**config.mk**
```make
export PLATFORM = asap7
export DESIGN_NAME = maze_campaign_flat
export DESIGN_NICKNAME = d
export VERILOG_FILES = /design/src/rtl/maze_campaign_pkg.sv /design/src/rtl/maze_campaign_if.sv /design/src/rtl/maze_campaign_tick_divider.sv /design/src/rtl/maze_campaign.sv /design/src/flat_wrapper.sv
export SDC_FILE = /design/constraint.sdc
export NUM_CORES = 1
export LEC_CHECK = 0
export ABC_AREA = 0
export ABC_CLOCK_PERIOD_IN_PS = 620
export BUFFER_PORTS_ARGS = -buffer_cell BUFx2_ASAP7_75t_R
export CAP_MARGIN = 15
export CELL_PAD_IN_SITES_DETAIL_PLACEMENT = 1
export CELL_PAD_IN_SITES_GLOBAL_PLACEMENT = 1
export CORE_ASPECT_RATIO = 0.7
export CORE_MARGIN = 3
export CORE_UTILIZATION = 40
export CORNER = TC
export CTS_CLUSTER_DIAMETER = 8
export DETAILED_ROUTE_END_ITERATION = 6
export PLACE_DENSITY = 0.78
export SLEW_MARGIN = 15
export SYNTH_ARGS = -nofsm -noshare
export SYNTH_HDL_FRONTEND = slang
export SYNTH_SLANG_ARGS = --single-unit
```
**constraint.sdc**
```tcl
# times in ps, capacitances in fF
create_clock -name clk -period 620 [get_ports clk]
set_input_delay 93 -clock clk [delete_from_list [all_inputs] [get_ports clk]]
set_output_delay 93 -clock clk [all_outputs]
set_load 0.5 [all_outputs]
```
**src/rtl/maze_campaign_pkg.sv**
```systemverilog
// rtl/maze_campaign_pkg.sv - shared state type, coordinates and per-level wall maps
package maze_campaign_pkg;

  typedef enum logic [1:0] {
    ST_PLAY = 2'd0,
    ST_WIN  = 2'd1,
    ST_FAIL = 2'd2,
    ST_DONE = 2'd3
  } state_t;

  localparam logic [2:0] START_X = 3'd0;
  localparam logic [2:0] START_Y = 3'd0;
  localparam logic [2:0] GOAL_X  = 3'd7;
  localparam logic [2:0] GOAL_Y  = 3'd7;

  localparam logic [63:0] FAIL_PATTERN = 64'h8142_2418_1824_4281;
  localparam logic [63:0] GOAL_BIT     = 64'h8000_0000_0000_0000;

  // Bit {y,x} set means a wall. Column x=0 and row y=7 stay open on every level.
  function automatic logic [63:0] level_walls(input logic [1:0] level);
    logic [63:0] walls;
    case (level)
      2'd0:    walls = 64'h0006_1650_5C04_7470;
      2'd1:    walls = 64'h003C_2042_5A24_1E00;
      2'd2:    walls = 64'h007E_0240_3E08_6A00;
      default: walls = 64'h0054_2A14_4A32_0C00;
    endcase
    return walls;
  endfunction

endpackage

```
**src/rtl/maze_campaign_if.sv**
```systemverilog
// rtl/maze_campaign_if.sv - arcade shell game port bundle
interface maze_campaign_if;
  logic [4:0]  btn_pulse;
  logic [15:0] sw;
  logic [15:0] led;
  logic [63:0] grid;
  logic        check_ok;
  logic [7:0]  score;

  modport master (
    output btn_pulse, sw,
    input  led, grid, check_ok, score
  );

  modport slave (
    input  btn_pulse, sw,
    output led, grid, check_ok, score
  );
endinterface

```
**src/rtl/maze_campaign_tick_divider.sv**
```systemverilog
// rtl/maze_campaign_tick_divider.sv - free-running divider with toggle and one-cycle tick
module maze_campaign_tick_divider #(
  parameter int DIV = 4
) (
  input  logic clk,
  input  logic rst,
  output logic toggle,
  output logic tick
);
  localparam int CW = (DIV > 1) ? $clog2(DIV) : 1;

  logic [CW-1:0] count;

  assign tick = (count == CW'(DIV - 1));

  always_ff @(posedge clk) begin
    if (rst) begin
      count  <= '0;
      toggle <= 1'b0;
    end else if (tick) begin
      count  <= '0;
      toggle <= ~toggle;
    end else begin
      count <= count + 1'b1;
    end
  end
endmodule

```
**src/rtl/maze_campaign.sv**
```systemverilog
// rtl/maze_campaign.sv - multi-level maze game with move budget and win/fail/done sequencing
module maze_campaign
  import maze_campaign_pkg::*;
#(
  parameter int NUM_LEVELS = 4,
  parameter int MOVE_LIMIT = 32,
  parameter int BLINK_DIV  = 4_166_667,
  parameter int WIN_HOLD   = 50_000_000
) (
  input logic            clk,
  input logic            rst,
  maze_campaign_if.slave bus
);
  localparam int LVL_W  = (NUM_LEVELS > 1) ? $clog2(NUM_LEVELS) : 1;
  localparam int HOLD_W = (WIN_HOLD > 1) ? $clog2(WIN_HOLD) : 1;
  localparam logic [5:0]        LIMIT      = 6'(MOVE_LIMIT);
  localparam logic [LVL_W-1:0]  LAST_LEVEL = LVL_W'(NUM_LEVELS - 1);
  localparam logic [LVL_W:0]    LEVEL_CNT  = (LVL_W + 1)'(NUM_LEVELS);
  localparam logic [HOLD_W-1:0] HOLD_LAST  = HOLD_W'(WIN_HOLD - 1);

  state_t            state, state_n;
  logic [LVL_W-1:0]  level, level_n;
  logic [2:0]        x, y, x_n, y_n;
  logic [5:0]        moves_left, moves_left_n;
  logic [7:0]        score, score_n;
  logic [HOLD_W-1:0] hold, hold_n;

  logic              blink;
  logic              unused_tick;
  logic              unused_sw;
  logic [63:0]       walls;
  logic [63:0]       player;
  logic [2:0]        tx, ty;
  logic              in_range;
  logic              move_ok;
  logic              practice;
  logic [LVL_W-1:0]  sw_level;
  logic [LVL_W-1:0]  sel_level;

  maze_campaign_tick_divider #(.DIV(BLINK_DIV)) u_blink (
    .clk    (clk),
    .rst    (rst),
    .toggle (blink),
    .tick   (unused_tick)
  );

  assign unused_sw = ^bus.sw[14:LVL_W];
  assign practice  = bus.sw[15];
  assign sw_level  = bus.sw[LVL_W-1:0];
  assign sel_level = ({1'b0, sw_level} >= LEVEL_CNT) ? '0 : sw_level;
  assign walls     = level_walls(2'(level));
  assign player    = 64'd1 << {y, x};

  // Priority up > down > left > right; target is only meaningful when in_range.
  always_comb begin
    tx       = x;
    ty       = y;
    in_range = 1'b0;
    if (bus.btn_pulse[0]) begin
      in_range = (y != 3'd0);
      ty       = y - 3'd1;
    end else if (bus.btn_pulse[1]) begin
      in_range = (y != 3'd7);
      ty       = y + 3'd1;
    end else if (bus.btn_pulse[2]) begin
      in_range = (x != 3'd0);
      tx       = x - 3'd1;
    end else if (bus.btn_pulse[3]) begin
      in_range = (x != 3'd7);
      tx       = x + 3'd1;
    end
  end

  assign move_ok = (state == ST_PLAY) && in_range && !walls[{ty, tx}];

  always_comb begin
    state_n      = state;
    level_n      = level;
    x_n          = x;
    y_n          = y;
    moves_left_n = moves_left;
    score_n      = score;
    hold_n       = '0;
    if (bus.btn_pulse[4]) begin
      state_n      = ST_PLAY;
      level_n      = sel_level;
      x_n          = START_X;
      y_n          = START_Y;
      moves_left_n = LIMIT;
      score_n      = '0;
    end else begin
      case (state)
        ST_PLAY: begin
          if (move_ok) begin
            x_n     = tx;
            y_n     = ty;
            score_n = (score == 8'hFF) ? score : score + 1'b1;
            if (!practice) moves_left_n = moves_left - 1'b1;
            // Reaching the goal wins even when it spends the last move.
            if (tx == GOAL_X && ty == GOAL_Y) state_n = ST_WIN;
            else if (!practice && moves_left == 6'd1) state_n = ST_FAIL;
          end
        end
        ST_WIN: begin
          if (hold == HOLD_LAST) begin
            if (level == LAST_LEVEL) begin
              state_n = ST_DONE;
            end else begin
              state_n      = ST_PLAY;
              level_n      = level + 1'b1;
              x_n          = START_X;
              y_n          = START_Y;
              moves_left_n = LIMIT;
            end
          end else begin
            hold_n = hold + 1'b1;
          end
        end
        default: ;
      endcase
    end
  end

  always_ff @(posedge clk) begin
    if (rst) begin
      state      <= ST_PLAY;
      level      <= '0;
      x          <= START_X;
      y          <= START_Y;
      moves_left <= LIMIT;
      score      <= '0;
      hold       <= '0;
    end else begin
      state      <= state_n;
      level      <= level_n;
      x          <= x_n;
      y          <= y_n;
      moves_left <= moves_left_n;
      score      <= score_n;
      hold       <= hold_n;
    end
  end

  always_comb begin
    case (state)
      ST_PLAY: bus.grid = walls | GOAL_BIT | (blink ? player : 64'd0);
      ST_WIN:  bus.grid = blink ? {64{1'b1}} : (walls | player);
      ST_FAIL: bus.grid = blink ? FAIL_PATTERN : 64'd0;
      default: bus.grid = {64{1'b1}};
    endcase
  end

  assign bus.led      = {6'd0, moves_left, 2'(level), state == ST_FAIL,
                         (state == ST_WIN) || (state == ST_DONE)};
  assign bus.check_ok = (state == ST_DONE);
  assign bus.score    = score;
endmodule
```
**src/flat_wrapper.sv**
```systemverilog
// flat-port wrapper written by rule: the top's interface ports become plain ports
module maze_campaign_flat import maze_campaign_pkg::*;
#(
  parameter int NUM_LEVELS = 4,
  parameter int MOVE_LIMIT = 32,
  parameter int BLINK_DIV  = 4_166_667,
  parameter int WIN_HOLD   = 50_000_000
)
  (clk, rst, bus_btn_pulse, bus_sw, bus_led, bus_grid, bus_check_ok, bus_score);
  maze_campaign_if bus_i ();
  input logic clk;
  input logic rst;
  input wire logic [$bits(bus_i.btn_pulse)-1:0] bus_btn_pulse;
  input wire logic [$bits(bus_i.sw)-1:0] bus_sw;
  output wire logic [$bits(bus_i.led)-1:0] bus_led;
  output wire logic [$bits(bus_i.grid)-1:0] bus_grid;
  output wire logic [$bits(bus_i.check_ok)-1:0] bus_check_ok;
  output wire logic [$bits(bus_i.score)-1:0] bus_score;
  assign bus_i.btn_pulse = bus_btn_pulse;
  assign bus_i.sw = bus_sw;
  assign bus_led = bus_i.led;
  assign bus_grid = bus_i.grid;
  assign bus_check_ok = bus_i.check_ok;
  assign bus_score = bus_i.score;
  maze_campaign #(.NUM_LEVELS(NUM_LEVELS), .MOVE_LIMIT(MOVE_LIMIT), .BLINK_DIV(BLINK_DIV), .WIN_HOLD(WIN_HOLD)) u_core (.clk(clk), .rst(rst), .bus(bus_i));
endmodule
```
==> load_flow_metrics.sql, run 1 <==
INSERT INTO impl_metrics (metric_group, metric, value, unit) VALUES
('outcome', 'outcome', 'finished, final reports clean', ''),
('route', 'detailed_routing_iteration_count_for_the_pre_antenna_repair_pass', '4', ''),
('clock_tree', 'tritoncts_num_sinks', '73', ''),
('placement', 'placedInstanceArea', '88.2', 'um2'),
('power_and_ir_drop', 'cellInternalPower', '0.000230', 'W'),
('global_routing', 'grt_overflow_total', '0', ''),
('layout', 'design_area', '90.3', 'um2'),
('worst_setup_path', 'timing.setup.critical_path_class', 'reg -> reg', ''),
('die', 'coreArea', '197', 'um2'),
('yosys', 'synth_cells', '724', ''),
('timing', 'timing.clock.skew', '5.28', 'ps'),
('clock_tree', 'clock_tree.buffer_depth', '2', ''),
('power_and_ir_drop', 'pwr-share-clk', '0.342', ''),
('global_routing', 'first_pass_grt_wire_length', '3520', 'um'),
('die', 'dieWidth', '23.1', 'um'),
('clock_tree', 'number_of_buffers_added_by_the_clock_tree_synthesis_step', '9', ''),
('worst_setup_path', 'highest_fanout_seen_on_the_critical_path', '12', ''),
('power_and_ir_drop', 'p_sw', '0.0000961', 'W'),
('clock_tree', 'cts_htree_levels', '3', ''),
('timing', 'fin_worst_hold_slack', '59.6', 'ps'),
('worst_setup_path', 'worst_setup_path_start_kind', 'flip-flop', ''),
('power_and_ir_drop', 'power_frac_seq', '0.446', ''),
('global_routing', 'number_of_global_route_vias_before_repair', '6486', ''),
('power_and_ir_drop', 'switching_share', '0.295', ''),
('min_path', 'worst_hold_path_type', 'in -> reg', ''),
('timing', 'remaining_max_slew_budget_at_the_tightest_pin', '0.468', ''),
('timing', 'unrepaired_setup_endpoints_after_global_routing', 'false', ''),
('timing', 'finalHoldViolCount', '0', ''),
('power_and_ir_drop', 'irDropWorstVdd', '1340', 'uV'),
('power_and_ir_drop', 'power.share.combinational', '0.212', ''),
('timing', 'setup_viol', '0', ''),
('layout', 'design.final.nets', '814', ''),
('clock_tree', 'clockRootBuffer', 'BUFx4_ASAP7_75t_R', ''),
('die', 'boundaryPins', '112', ''),
('placement', 'gpl.final_weighted_congestion', '0.567', ''),
('route', 'via_count', '6974', ''),
('yosys', 'async_flop_share', '0', ''),
('yosys', 'postSynth.topFlopCell', 'DFFHQNx1_ASAP7_75t_R', ''),
('die', 'initial_core_util', '0.414', ''),
('route', 'viasPerCell', '7.91', ''),
('layout', 'flow.area_growth_from_synthesis', '10.5', '%'),
('timing', 'clock.fmax', '1890', 'MHz'),
('power_and_ir_drop', 'power.density', '3610', 'nW/um2'),
('route', 'antenna_violating_nets_post_route', '0', ''),
('clock_tree', 'holdBufCountCts', '0', ''),
('die', 'die_height', '18.0', 'um'),
('placement', 'detailed_place_hpwl', '1810', 'um'),
('clock_tree', 'clk_latency', '66', 'ps'),
('yosys', 'yosys_warnings', '1', ''),
('die', 'die-area', '414', 'um2'),
('job', 'max_cap_violations', '0', ''),
('route', 'postRouteWirelength', '2300', 'um'),
('timing', 'min_period', '530', 'ps'),
('yosys', 'syn-cell-area', '81.7', 'um2'),
('yosys', 'synth.ff_latch_count', '73', ''),
('yosys', 'yosysSeqAreaShare', '0.261', ''),
('route', 'drc', '0', ''),
('timing', 'slew_at_the_pin_closest_to_its_max_slew_limit', '170', 'ps'),
('power_and_ir_drop', 'power.static_leakage', '89.8', 'nW'),
('placement', 'placement.io_buffers', '92', ''),
('worst_setup_path', 'critical_path.endpoint_type', 'flip-flop', ''),
('yosys', 'synth_area_per_cell', '0.113', 'um2'),
('layout', 'final_core_area_utilization', '0.457', ''),
('yosys', 'yosysUniqueCellTypes', '37', ''),
('global_routing', 'grtUsageTotal', '0.0643', ''),
('worst_setup_path', 'critical_path_required', '674', 'ps'),
('timing', 'final_min_period_over_clock_period', '0.855', ''),
('clock_tree', 'tritoncts_clock_tree', 'built', ''),
('clock_tree', 'clk_pin_slew_worst_paths', '28', 'ps'),
('route', 'wire_per_inst', '2.61', 'um'),
('worst_setup_path', 'cp.arrival', '584', 'ps'),
('die', 'core.rowCount', '43', ''),
('route', 'dr.first_iter.drc_count', '152', ''),
('layout', 'drive_gt1_frac', '0.342', ''),
('global_routing', 'grt_start_max_net_pins', '34', ''),
('layout', 'antenna_cells_inserted', '0', ''),
('timing', 'finalMaxSlewViolations', '0', ''),
('clock_tree', 'post_cts_repair_timing_setup_buffer_count', '0', ''),
('timing', 'tns', '0', 'ps'),
('clock_tree', 'cts_resized', '0', '');
[metal layers]
| metal | vias to the layer above | wire (um) | global-route usage |
|---|---|---|---|
| M1 | 2710 | - | - |
| M2 | 3797 | 980 | 0.161 |
| M3 | 413 | 990 | 0.113 |
| M4 | 54 | 265 | 0.0267 |
| M5 | 0 | 64 | 0.0131 |
| M6 | 0 | 0 | 0 |
| M7 | - | 0 | 0 |
[path summary, 6_finish.rpt]
check,from,end,slack (ps),depth (start not counted)
max,u_core.x[1],u_core.bus.score[0],90,11
min reg2reg,u_core.hold[2],u_core.hold[2],66,2
max reg2reg,u_core.x[1],u_core.bus.score[0],90,11
min,rst,u_core.bus.score[6],60,3
[sequential cells by signal (all words and copies together) (netlist names)]
name,cells
u_core.bus.score,8
u_core.hold,26
u_core.level,2
u_core.moves_left,6
u_core.state,2
u_core.u_blink.count,22
u_core.u_blink.toggle,1
u_core.x,3
u_core.y,3
[area by class of cell]
| class | count | area [um2] |
|---|---|---|
| inverter | 55 | 2.41 |
| clock inverter | 3 | 0.335 |
| timing repair buffer | 99 | 7.32 |
| clock buffer | 13 | 1.75 |
| tap | 86 | 2.51 |
| multi-input combinational | 547 | 54.4 |
| tie | 6 | 0.262 |
| fill | 1389 | 107 |
| sequential | 73 | 21.3 |
[placed cells by master (no fill, tap or decap), drive strengths merged]
cell type / count
OR4: 15
OAI22: 2
NAND3: 1
NAND2: 54
AOI21: 5
OA22: 1
AO211: 2
AOI211: 3
OA211: 17
AO221: 2
AND2: 65
AND4: 21
AO32: 20
XNOR2: 13
AOI221: 1
DFFHQN: 73
AO21: 85
OR3: 43
NOR2: 18
OR5: 8
AO22: 2
OR2: 30
INV: 58
BUF: 112
AO33: 1
AND3: 76
XOR2: 4
OA31: 2
NOR3: 3
OAI21: 21
AND5: 7
AO31: 3
TIELO: 6
OA21: 20
AOI22: 2
[worst max-delay path, cell delays in order, from the launching register on]
cell                  delay (ps)
DFFHQNx1_ASAP7_75t_R          83
BUFx3_ASAP7_75t_R             39
OR2x2_ASAP7_75t_R             28
AO31x2_ASAP7_75t_R            21
OR5x1_ASAP7_75t_R             73
AND2x2_ASAP7_75t_R            46
AO33x2_ASAP7_75t_R            42
OR5x1_ASAP7_75t_R             51
OAI21x1_ASAP7_75t_R           24
OR3x1_ASAP7_75t_R             50
XNOR2x2_ASAP7_75t_R           38
AND2x2_ASAP7_75t_R            19
[power by group through the flow]
stage	sequential, W	combinational [W]	clock (W)
floorplan	0.000150	0.0000571	0
global placement	0.000151	0.0000678	0
detailed placement	0.000152	0.0000691	0
CTS	0.000146	0.0000693	0.000113
global route	0.000146	0.0000729	0.000116
finish	0.000146	0.0000693	0.000111
[cells in the mapped netlist, drive strengths merged, types with 2 or more instances]
master | n | share of area
INV | 55 | 0.029
OAI21 | 21 | 0.030
AOI22 | 2 | 0.0036
AND4 | 21 | 0.026
XOR2 | 4 | 0.0079
DFFHQN | 73 | 0.26
OR2 | 30 | 0.032
AND2 | 65 | 0.070
BUF | 48 | 0.044
AO31 | 3 | 0.0086
AOI21 | 5 | 0.0071
OA21 | 20 | 0.025
OR5 | 8 | 0.011
AO221 | 2 | 0.0036
AO211 | 2 | 0.0057
OR3 | 43 | 0.046
OAI22 | 2 | 0.0036
XNOR2 | 13 | 0.026
AO22 | 2 | 0.0032
NAND2 | 54 | 0.058
AO21 | 85 | 0.091
NOR3 | 3 | 0.0059
AO32 | 20 | 0.029
AOI211 | 3 | 0.0064
NOR2 | 18 | 0.019
AND3 | 76 | 0.081
AND5 | 7 | 0.010
OA211 | 17 | 0.024
OR4 | 15 | 0.019
OA31 | 2 | 0.0054
[per-stage QoR]
| step | worst slack, ps | std cells | total power [W] |
|---|---|---|---|
| final | 90.1 | 882 | 0.000326 |
| after global routing | 77.7 | 882 | 0.000335 |
| after CTS | 92.6 | 882 | 0.000327 |
| after detailed placement | 50.6 | 866 | 0.000221 |
| after global placement | 58.5 | 866 | 0.000219 |
| after floorplan | 115 | 729 | 0.000207 |
[cell families (layout without fill, tap and decap cells)]
kind of cell	count (synthesis)	count (layout)	synth area share
flops	73	73	0.261
xor+xnor	17	17	0.0335
other cells	1	6	0.000535
simple gates	341	341	0.380
compound gates	189	189	0.252
buf+inv	103	170	0.0730
Power figures use the tool's default switching activity.
==> run 2: changes to the inputs <==
--- a/config.mk
+++ b/config.mk
@@ -12,12 +12,11 @@
 export CELL_PAD_IN_SITES_DETAIL_PLACEMENT = 1
 export CELL_PAD_IN_SITES_GLOBAL_PLACEMENT = 1
 export CORE_ASPECT_RATIO = 0.7
-export CORE_MARGIN = 3
-export CORE_UTILIZATION = 40
+export CORE_UTILIZATION = 44
 export CORNER = TC
 export CTS_CLUSTER_DIAMETER = 8
 export DETAILED_ROUTE_END_ITERATION = 6
-export PLACE_DENSITY = 0.78
+export PLACE_DENSITY_LB_ADDON = 0.1
 export SLEW_MARGIN = 15
 export SYNTH_ARGS = -nofsm -noshare
 export SYNTH_HDL_FRONTEND = slang
==> run 2 against run 1 <==
Net effect:
- combinational power decreased by 2%
- final area rose by 0.29%
- non-clock buffer count is 1 lower
- global-route usage rose by 3.7 points
- critical path type unchanged
- fmax decreased by 1.4%
- die area shrank 41%
- sequential share of layout area is 0.068 points lower
- via count is 0.14% higher
- wire length is 9.5% lower
- utilization is 4.6 points higher
- hold slack better by 2.7 ps
==> load_flow_metrics.sql, run 2 (synthesized netlist as in run 1, its figures left out) <==
INSERT INTO impl_metrics (metric_group, metric, value, unit) VALUES
('timing', 'fin_worst_hold_slack', '62.3', 'ps'),
('min_path', 'whs_path_depth', '3', ''),
('die', 'dieWidth', '18.3', 'um'),
('power_and_ir_drop', 'finalPower', '0.000313', 'W'),
('worst_setup_path', 'worstPathCellList', 'NOR2x1, AND5x1, OR5x1, BUFx3, OR5x1, OA21x2, OA211x2, AOI211x1, OR3x1, XNOR2x2, AND2x2', ''),
('layout', 'antenna_cells_inserted', '0', ''),
('power_and_ir_drop', 'power.share.combinational', '0.218', ''),
('layout', 'flow.area_growth_from_synthesis', '10.8', '%'),
('route', 'antenna_violating_nets_post_route', '0', ''),
('power_and_ir_drop', 'power.density', '3450', 'nW/um2'),
('worst_setup_path', 'worst_path_largest_cell_delay', '103', 'ps'),
('worst_setup_path', 'cp.buffers_inverters', '1', ''),
('timing', 'unrepaired_setup_endpoints_after_global_routing', 'false', ''),
('layout', 'largest_registers', 'u_core.hold x26, u_core.u_blink.count x22, u_core.bus.score x8', ''),
('timing', 'clock.fmax', '1860', 'MHz'),
('layout', 'final_core_area_utilization', '0.503', ''),
('min_path', 'min_to', 'u_core.bus.score[6]', ''),
('route', 'via_count', '6984', ''),
('clock_tree', 'clk_latency', '67', 'ps'),
('route', 'viasPerCell', '7.96', ''),
('layout', 'largest_reg_flops', '26', ''),
('worst_setup_path', 'timing.setup.critical_path_class', 'reg -> reg', ''),
('timing', 'slew_at_the_pin_closest_to_its_max_slew_limit', '172', 'ps'),
('placement', 'placement.io_buffers', '92', ''),
('die', 'core.rowCount', '41', ''),
('worst_setup_path', 'critical_path.endpoint_type', 'flip-flop', ''),
('global_routing', 'grt_overflow_total', '0', ''),
('timing', 'layout_setup_ws', '82.8', 'ps'),
('timing', 'setup_viol', '0', ''),
('route', 'dr.first_iter.drc_count', '218', ''),
('worst_setup_path', 'top_cell_by_count_worst_path', 'OR5x1_ASAP7_75t_R', ''),
('clock_tree', 'tritoncts_clock_tree', 'built', ''),
('route', 'wire_per_inst', '2.37', 'um'),
('timing', 'remaining_max_slew_budget_at_the_tightest_pin', '0.462', ''),
('clock_tree', 'number_of_buffers_added_by_the_clock_tree_synthesis_step', '9', ''),
('clock_tree', 'clockRootBuffer', 'BUFx4_ASAP7_75t_R', ''),
('min_path', 'worst_hold_startpoint', 'rst', ''),
('global_routing', 'grt_start_max_net_pins', '34', ''),
('placement', 'detailed_place_hpwl', '1580', 'um'),
('worst_setup_path', 'worstReg2RegStart', 'u_core.x[1]', ''),
('power_and_ir_drop', 'power_frac_seq', '0.466', ''),
('placement', 'gpl.final_weighted_congestion', '0.581', ''),
('min_path', 'worst_hold_path_type', 'in -> reg', ''),
('clock_tree', 'tritoncts_num_sinks', '73', ''),
('outcome', 'outcome', 'finished, final reports clean', ''),
('layout', 'drive_gt1_frac', '0.341', ''),
('layout', 'mostFrequentLayoutCells', 'BUFx2_ASAP7_75t_R, AO21x1_ASAP7_75t_R, AND3x1_ASAP7_75t_R', ''),
('timing', 'finalHoldViolCount', '0', ''),
('layout', 'largest_register', 'u_core.hold', ''),
('timing', 'timing.clock.skew', '5.55', 'ps'),
('clock_tree', 'cts_resized', '0', ''),
('route', 'postRouteWirelength', '2080', 'um'),
('power_and_ir_drop', 'cellInternalPower', '0.000208', 'W'),
('worst_setup_path', 'worst_setup_path_start_kind', 'flip-flop', ''),
('clock_tree', 'clock_tree.buffer_depth', '2', ''),
('die', 'die_height', '13.4', 'um'),
('power_and_ir_drop', 'power.static_leakage', '89.1', 'nW'),
('worst_setup_path', 'critical_path_required', '675', 'ps'),
('global_routing', 'first_pass_grt_wire_length', '3310', 'um'),
('clock_tree', 'cts_htree_levels', '3', ''),
('power_and_ir_drop', 'switching_share', '0.334', ''),
('die', 'coreArea', '180', 'um2'),
('timing', 'tns', '0', 'ps'),
('worst_setup_path', 'rr_worst_depth', '11', ''),
('timing', 'min_period', '537', 'ps'),
('timing', 'final_min_period_over_clock_period', '0.866', ''),
('clock_tree', 'holdBufCountCts', '0', ''),
('power_and_ir_drop', 'pwr-share-clk', '0.316', ''),
('placement', 'dp_worst_setup_slack', '58.5', 'ps'),
('die', 'die-area', '245', 'um2'),
('worst_setup_path', 'highest_fanout_seen_on_the_critical_path', '15', ''),
('route', 'drc', '0', ''),
('clock_tree', 'post_cts_repair_timing_setup_buffer_count', '0', ''),
('clock_tree', 'clk_pin_slew_worst_paths', '30', 'ps'),
('layout', 'layout_commonest_cell', 'BUFx2_ASAP7_75t_R', ''),
('worst_setup_path', 'critical-path-slowest-cell', 'DFFHQNx1_ASAP7_75t_R', ''),
('worst_setup_path', 'reg2reg_slack', '83', 'ps'),
('worst_setup_path', 'critical-path-top-delay-family', 'simple AND/OR/NAND/NOR gates', ''),
('power_and_ir_drop', 'p_sw', '0.000104', 'W'),
('die', 'initial_core_util', '0.454', ''),
('power_and_ir_drop', 'irDropWorstVdd', '1550', 'uV'),
('worst_setup_path', 'crit-reg2reg-capture', 'u_core.bus.score[0]', ''),
('timing', 'finalMaxSlewViolations', '0', ''),
('global_routing', 'grtUsageTotal', '0.101', ''),
('layout', 'design.final.nets', '813', ''),
('worst_setup_path', 'cp.arrival', '592', 'ps'),
('die', 'boundaryPins', '112', ''),
('global_routing', 'number_of_global_route_vias_before_repair', '6481', ''),
('route', 'detailed_routing_iteration_count_for_the_pre_antenna_repair_pass', '4', ''),
('job', 'max_cap_violations', '0', '');
-- run 2: cell type report --
class,instances,area (um2)
well taps,82,2.39
inverters,55,2.41
tie cells,6,0.262
multi-input cells,547,54.4
flip-flops and latches,73,21.3
clock buffers,9,0.919
repair buffers,98,7.23
clock inverters,7,1.63
fillers,1326,89.4
-- run 2: power groups by stage --
stage	clock, W	combinational (W)	sequential (W)
6_report	0.0000988	0.0000681	0.000146
5_1_grt	0.000104	0.0000716	0.000146
4_1_cts	0.0000999	0.0000679	0.000146
3_5_place_dp	0	0.0000678	0.000152
3_3_place_gp	0	0.0000669	0.000152
2_1_floorplan	0	0.0000571	0.000150
-- run 2: tightest hold or removal path, stage by stage --
cell,delay (ps)
BUFx2_ASAP7_75t_R,20
OR3x1_ASAP7_75t_R,23
OAI21x1_ASAP7_75t_R,10
-- run 2: through the flow --
step | instances | instance area, um2
6_report | 877 | 90.5
5_1_grt | 877 | 90.5
4_1_cts | 877 | 90.5
3_5_place_dp | 861 | 88.0
3_3_place_gp | 861 | 88.0
2_1_floorplan | 729 | 81.9
-- run 2: worst max path at each step --
| stage | start | end | slack (ps) | cells after the start |
|---|---|---|---|---|
| after floorplan | bus_btn_pulse[1] | u_core.bus.score[6] | 115 | 13 |
| after global placement | bus_btn_pulse[0] | u_core.bus.score[0] | 61 | 12 |
| after detailed placement | bus_btn_pulse[0] | u_core.bus.score[0] | 58 | 12 |
| after CTS | u_core.x[1] | u_core.bus.score[0] | 86 | 11 |
| after global routing | u_core.x[1] | u_core.bus.score[0] | 69 | 11 |
| final | u_core.x[1] | u_core.bus.score[0] | 83 | 11 |
-- run 2: routing by layer --
metal	wire, um	global-route usage
M2	944	0.268
M3	916	0.184
M4	182	0.0252
M5	38	0.0153
M6	0	0
M7	0	0
==> run 3: changes to the inputs <==
--- a/config.mk
+++ b/config.mk
@@ -6,7 +6,7 @@
 export NUM_CORES = 1
 export LEC_CHECK = 0
 export ABC_AREA = 0
-export ABC_CLOCK_PERIOD_IN_PS = 620
+export ABC_CLOCK_PERIOD_IN_PS = 520
 export BUFFER_PORTS_ARGS = -buffer_cell BUFx2_ASAP7_75t_R
 export CAP_MARGIN = 15
 export CELL_PAD_IN_SITES_DETAIL_PLACEMENT = 1
==> constraint.sdc (replaced) <==
# times in ps, capacitances in fF
create_clock -name clk -period 520 [get_ports clk]
set_input_delay 78 -clock clk [delete_from_list [all_inputs] [get_ports clk]]
set_output_delay 78 -clock clk [all_outputs]
set_load 0.5 [all_outputs]
==> run 3 against run 2 <==
Net effect:
- global-route usage rose by 0.36 points
- fmax rose by 6.9%
- wire length rose by 3.7%
- cell count rose by 3.6%
- die area did not move
- critical path depth fell by 1
- sequential share of layout area fell by 0.75 points
- setup slack got worse by 65 ps
- via count rose by 3.5%
- critical path type unchanged
- critical endpoint unchanged
- largest cell class unchanged
- largest power group unchanged
==> load_flow_metrics.sql, run 3 (synthesized netlist as in run 1, its figures left out) <==
INSERT INTO impl_metrics (metric_group, metric, value, unit) VALUES
('timing', 'min_period', '502', 'ps'),
('power_and_ir_drop', 'switching_share', '0.311', ''),
('global_routing', 'grt_start_max_net_pins', '34', ''),
('layout', 'final_core_area_utilization', '0.520', ''),
('layout', 'final.fill_count', '1325', ''),
('route', 'm3RoutedLength', '963', 'um'),
('placement', 'detailed_place_hpwl', '1660', 'um'),
('placement', 'dp_worst_setup_slack', '8.09', 'ps'),
('layout', 'largest_reg_flops', '26', ''),
('min_path', 'worst_hold_path_type', 'in -> reg', ''),
('route', 'postRouteWirelength', '2160', 'um'),
('route', 'm4_routed_wirelength', '202', 'um'),
('worst_setup_path', 'highest_fanout_seen_on_the_critical_path', '11', ''),
('power_and_ir_drop', 'irDropWorstVdd', '1720', 'uV'),
('layout', 'flow.area_growth_from_synthesis', '14.5', '%'),
('power_and_ir_drop', 'power.share.combinational', '0.222', ''),
('die', 'die-area', '245', 'um2'),
('timing', 'finalMaxSlewViolations', '0', ''),
('power_and_ir_drop', 'power.density', '4160', 'nW/um2'),
('global_routing', 'first_pass_grt_wire_length', '3390', 'um'),
('layout', 'largest_registers', 'u_core.hold x26, u_core.u_blink.count x22, u_core.bus.score x8', ''),
('timing', 'fin_worst_hold_slack', '48.7', 'ps'),
('timing', 'layout_setup_ws', '17.5', 'ps'),
('clock_tree', 'cts_htree_levels', '3', ''),
('global_routing', 'grtUsageTotal', '0.105', ''),
('timing', 'clock.fmax', '1990', 'MHz'),
('worst_setup_path', 'worst_setup_path_start_kind', 'flip-flop', ''),
('worst_setup_path', 'worstPathCellList', 'INVx1, AO211x2, AND4x1, AND5x1, AOI221x1, OR5x1, OAI21x1, OR3x1, XNOR2x2, AND2x2', ''),
('worst_setup_path', 'worstReg2RegStart', 'u_core.x[1]', ''),
('power_and_ir_drop', 'power.static_leakage', '95.1', 'nW'),
('route', 'detailed_routing_iteration_count_for_the_pre_antenna_repair_pass', '4', ''),
('clock_tree', 'clockRootBuffer', 'BUFx4_ASAP7_75t_R', ''),
('clock_tree', 'clock_tree.buffer_depth', '2', ''),
('layout', 'mostFrequentLayoutCells', 'BUFx2_ASAP7_75t_R, AO21x1_ASAP7_75t_R, AND3x1_ASAP7_75t_R', ''),
('power_and_ir_drop', 'pwr-share-clk', '0.333', ''),
('power_and_ir_drop', 'cellInternalPower', '0.000268', 'W'),
('power_and_ir_drop', 'finalPower', '0.000389', 'W'),
('power_and_ir_drop', 'power_frac_seq', '0.445', ''),
('die', 'initial_core_util', '0.454', ''),
('worst_setup_path', 'crit_start', 'u_core.x[1]', ''),
('job', 'max_cap_violations', '0', ''),
('worst_setup_path', 'cp.arrival', '556', 'ps'),
('clock_tree', 'clk_latency', '65', 'ps'),
('min_path', 'worst_hold_startpoint', 'bus_sw[0]', ''),
('clock_tree', 'clk_pin_slew_worst_paths', '27', 'ps'),
('die', 'boundaryPins', '112', ''),
('route', 'wire_per_inst', '2.37', 'um'),
('layout', 'layout_commonest_cell', 'BUFx2_ASAP7_75t_R', ''),
('outcome', 'outcome', 'finished, final reports clean', ''),
('worst_setup_path', 'critical_path_required', '574', 'ps'),
('placement', 'placement.io_buffers', '92', ''),
('timing', 'tns', '0', 'ps'),
('global_routing', 'number_of_global_route_vias_before_repair', '6683', ''),
('global_routing', 'grt_overflow_total', '0', ''),
('die', 'coreArea', '180', 'um2'),
('worst_setup_path', 'worst_path_largest_cell_delay', '86', 'ps'),
('timing', 'finalHoldViolCount', '0', ''),
('route', 'routedLengthm2', '949', 'um'),
('route', 'dr.first_iter.drc_count', '203', ''),
('clock_tree', 'holdBufCountCts', '0', ''),
('layout', 'largest_register', 'u_core.hold', ''),
('worst_setup_path', 'timing.setup.critical_path_class', 'reg -> reg', ''),
('route', 'via_count', '7225', ''),
('timing', 'slew_at_the_pin_closest_to_its_max_slew_limit', '150', 'ps'),
('clock_tree', 'tritoncts_num_sinks', '73', ''),
('worst_setup_path', 'critical-path-top-delay-family', 'simple AND/OR/NAND/NOR gates', ''),
('layout', 'drive_gt1_frac', '0.366', ''),
('layout', 'antenna_cells_inserted', '0', ''),
('layout', 'design.final.nets', '845', ''),
('power_and_ir_drop', 'p_sw', '0.000121', 'W'),
('timing', 'setup_viol', '0', ''),
('die', 'die_height', '13.4', 'um'),
('route', 'viasPerCell', '7.95', ''),
('worst_setup_path', 'cp.buffers_inverters', '1', ''),
('worst_setup_path', 'critical_path.endpoint_type', 'flip-flop', ''),
('clock_tree', 'number_of_buffers_added_by_the_clock_tree_synthesis_step', '9', ''),
('die', 'core.rowCount', '41', ''),
('timing', 'timing.clock.skew', '5.07', 'ps'),
('route', 'antenna_violating_nets_post_route', '0', ''),
('route', 'drc', '0', ''),
('clock_tree', 'tritoncts_clock_tree', 'built', ''),
('die', 'dieWidth', '18.3', 'um'),
('worst_setup_path', 'critical-path-slowest-cell', 'DFFHQNx1_ASAP7_75t_R', ''),
('clock_tree', 'cts_resized', '0', ''),
('placement', 'gpl.final_weighted_congestion', '0.589', ''),
('timing', 'final_min_period_over_clock_period', '0.966', ''),
('timing', 'unrepaired_setup_endpoints_after_global_routing', 'false', ''),
('timing', 'remaining_max_slew_budget_at_the_tightest_pin', '0.532', ''),
('clock_tree', 'post_cts_repair_timing_setup_buffer_count', '0', '');
==> run 3: changes by cell type in the layout (fill, tap and decap cells not counted) <==
| cell | before | now |
|---|---|---|
| BUFx3_ASAP7_75t_R | 6 | 36 |
| CKINVDCx8_ASAP7_75t_R | 1 | 0 |
| INVx3_ASAP7_75t_R | 0 | 1 |
| BUFx6f_ASAP7_75t_R | 0 | 2 |
| INVx5_ASAP7_75t_R | 2 | 1 |
| BUFx24_ASAP7_75t_R | 0 | 1 |
==> run 3: metal layers <==
layer | GRT usage | vias to the layer above | share of wire
M7 | 0 | - | 0
M4 | 0.0289 | 59 | 0.094
M6 | 0 | 0 | 0
M5 | 0.0161 | 2 | 0.020
M1 | - | 2772 | -
M3 | 0.193 | 438 | 0.45
M2 | 0.271 | 3954 | 0.44
==> run 3: power groups by stage <==
| stage | Sequential [W] | Combinational (W) | Clock [W] |
|---|---|---|---|
| floorplan | 0.000179 | 0.0000681 | 0 |
| global placement | 0.000181 | 0.0000846 | 0 |
| detailed placement | 0.000181 | 0.0000860 | 0 |
| CTS | 0.000173 | 0.0000862 | 0.000131 |
| global route | 0.000174 | 0.0000907 | 0.000137 |
| finish | 0.000173 | 0.0000864 | 0.000130 |
==> run 3: final cells by class <==
class / count / area (um2) / area share
clock buffer: 10 / 1.36 / 0.0145
sequential: 73 / 21.3 / 0.228
tap: 82 / 2.39 / 0.0256
tie: 6 / 0.262 / 0.00281
multi-input combinational: 547 / 54.4 / 0.582
clock inverter: 6 / 1.28 / 0.0137
timing repair buffer: 130 / 10.1 / 0.108
inverter: 55 / 2.41 / 0.0257
==> run 3: final timing paths <==
| path | end | slack, ps | cells after the start |
|---|---|---|---|
| worst max-delay path | u_core.bus.score[0] | 18 | 10 |
| worst min-delay path | u_core.level[0] | 49 | 3 |
| worst max register to register | u_core.bus.score[0] | 18 | 10 |
| worst min register to register | u_core.u_blink.count[20] | 65 | 2 |
==> run 3: worst reg2reg max path, delay by kind of cell (launching register included) <==
family          cells  stage delay, ps
flops               1              86
xor+xnor            1              40
compound gates      3              77
buf+inv             1              52
simple gates        5             236
==> run 3: per-stage QoR <==
stage / cells / instance area (um2)
floorplan: 729 / 81.9
global placement: 893 / 90.9
detailed placement: 893 / 90.9
CTS: 909 / 93.5
global route: 909 / 93.5
finish: 909 / 93.5
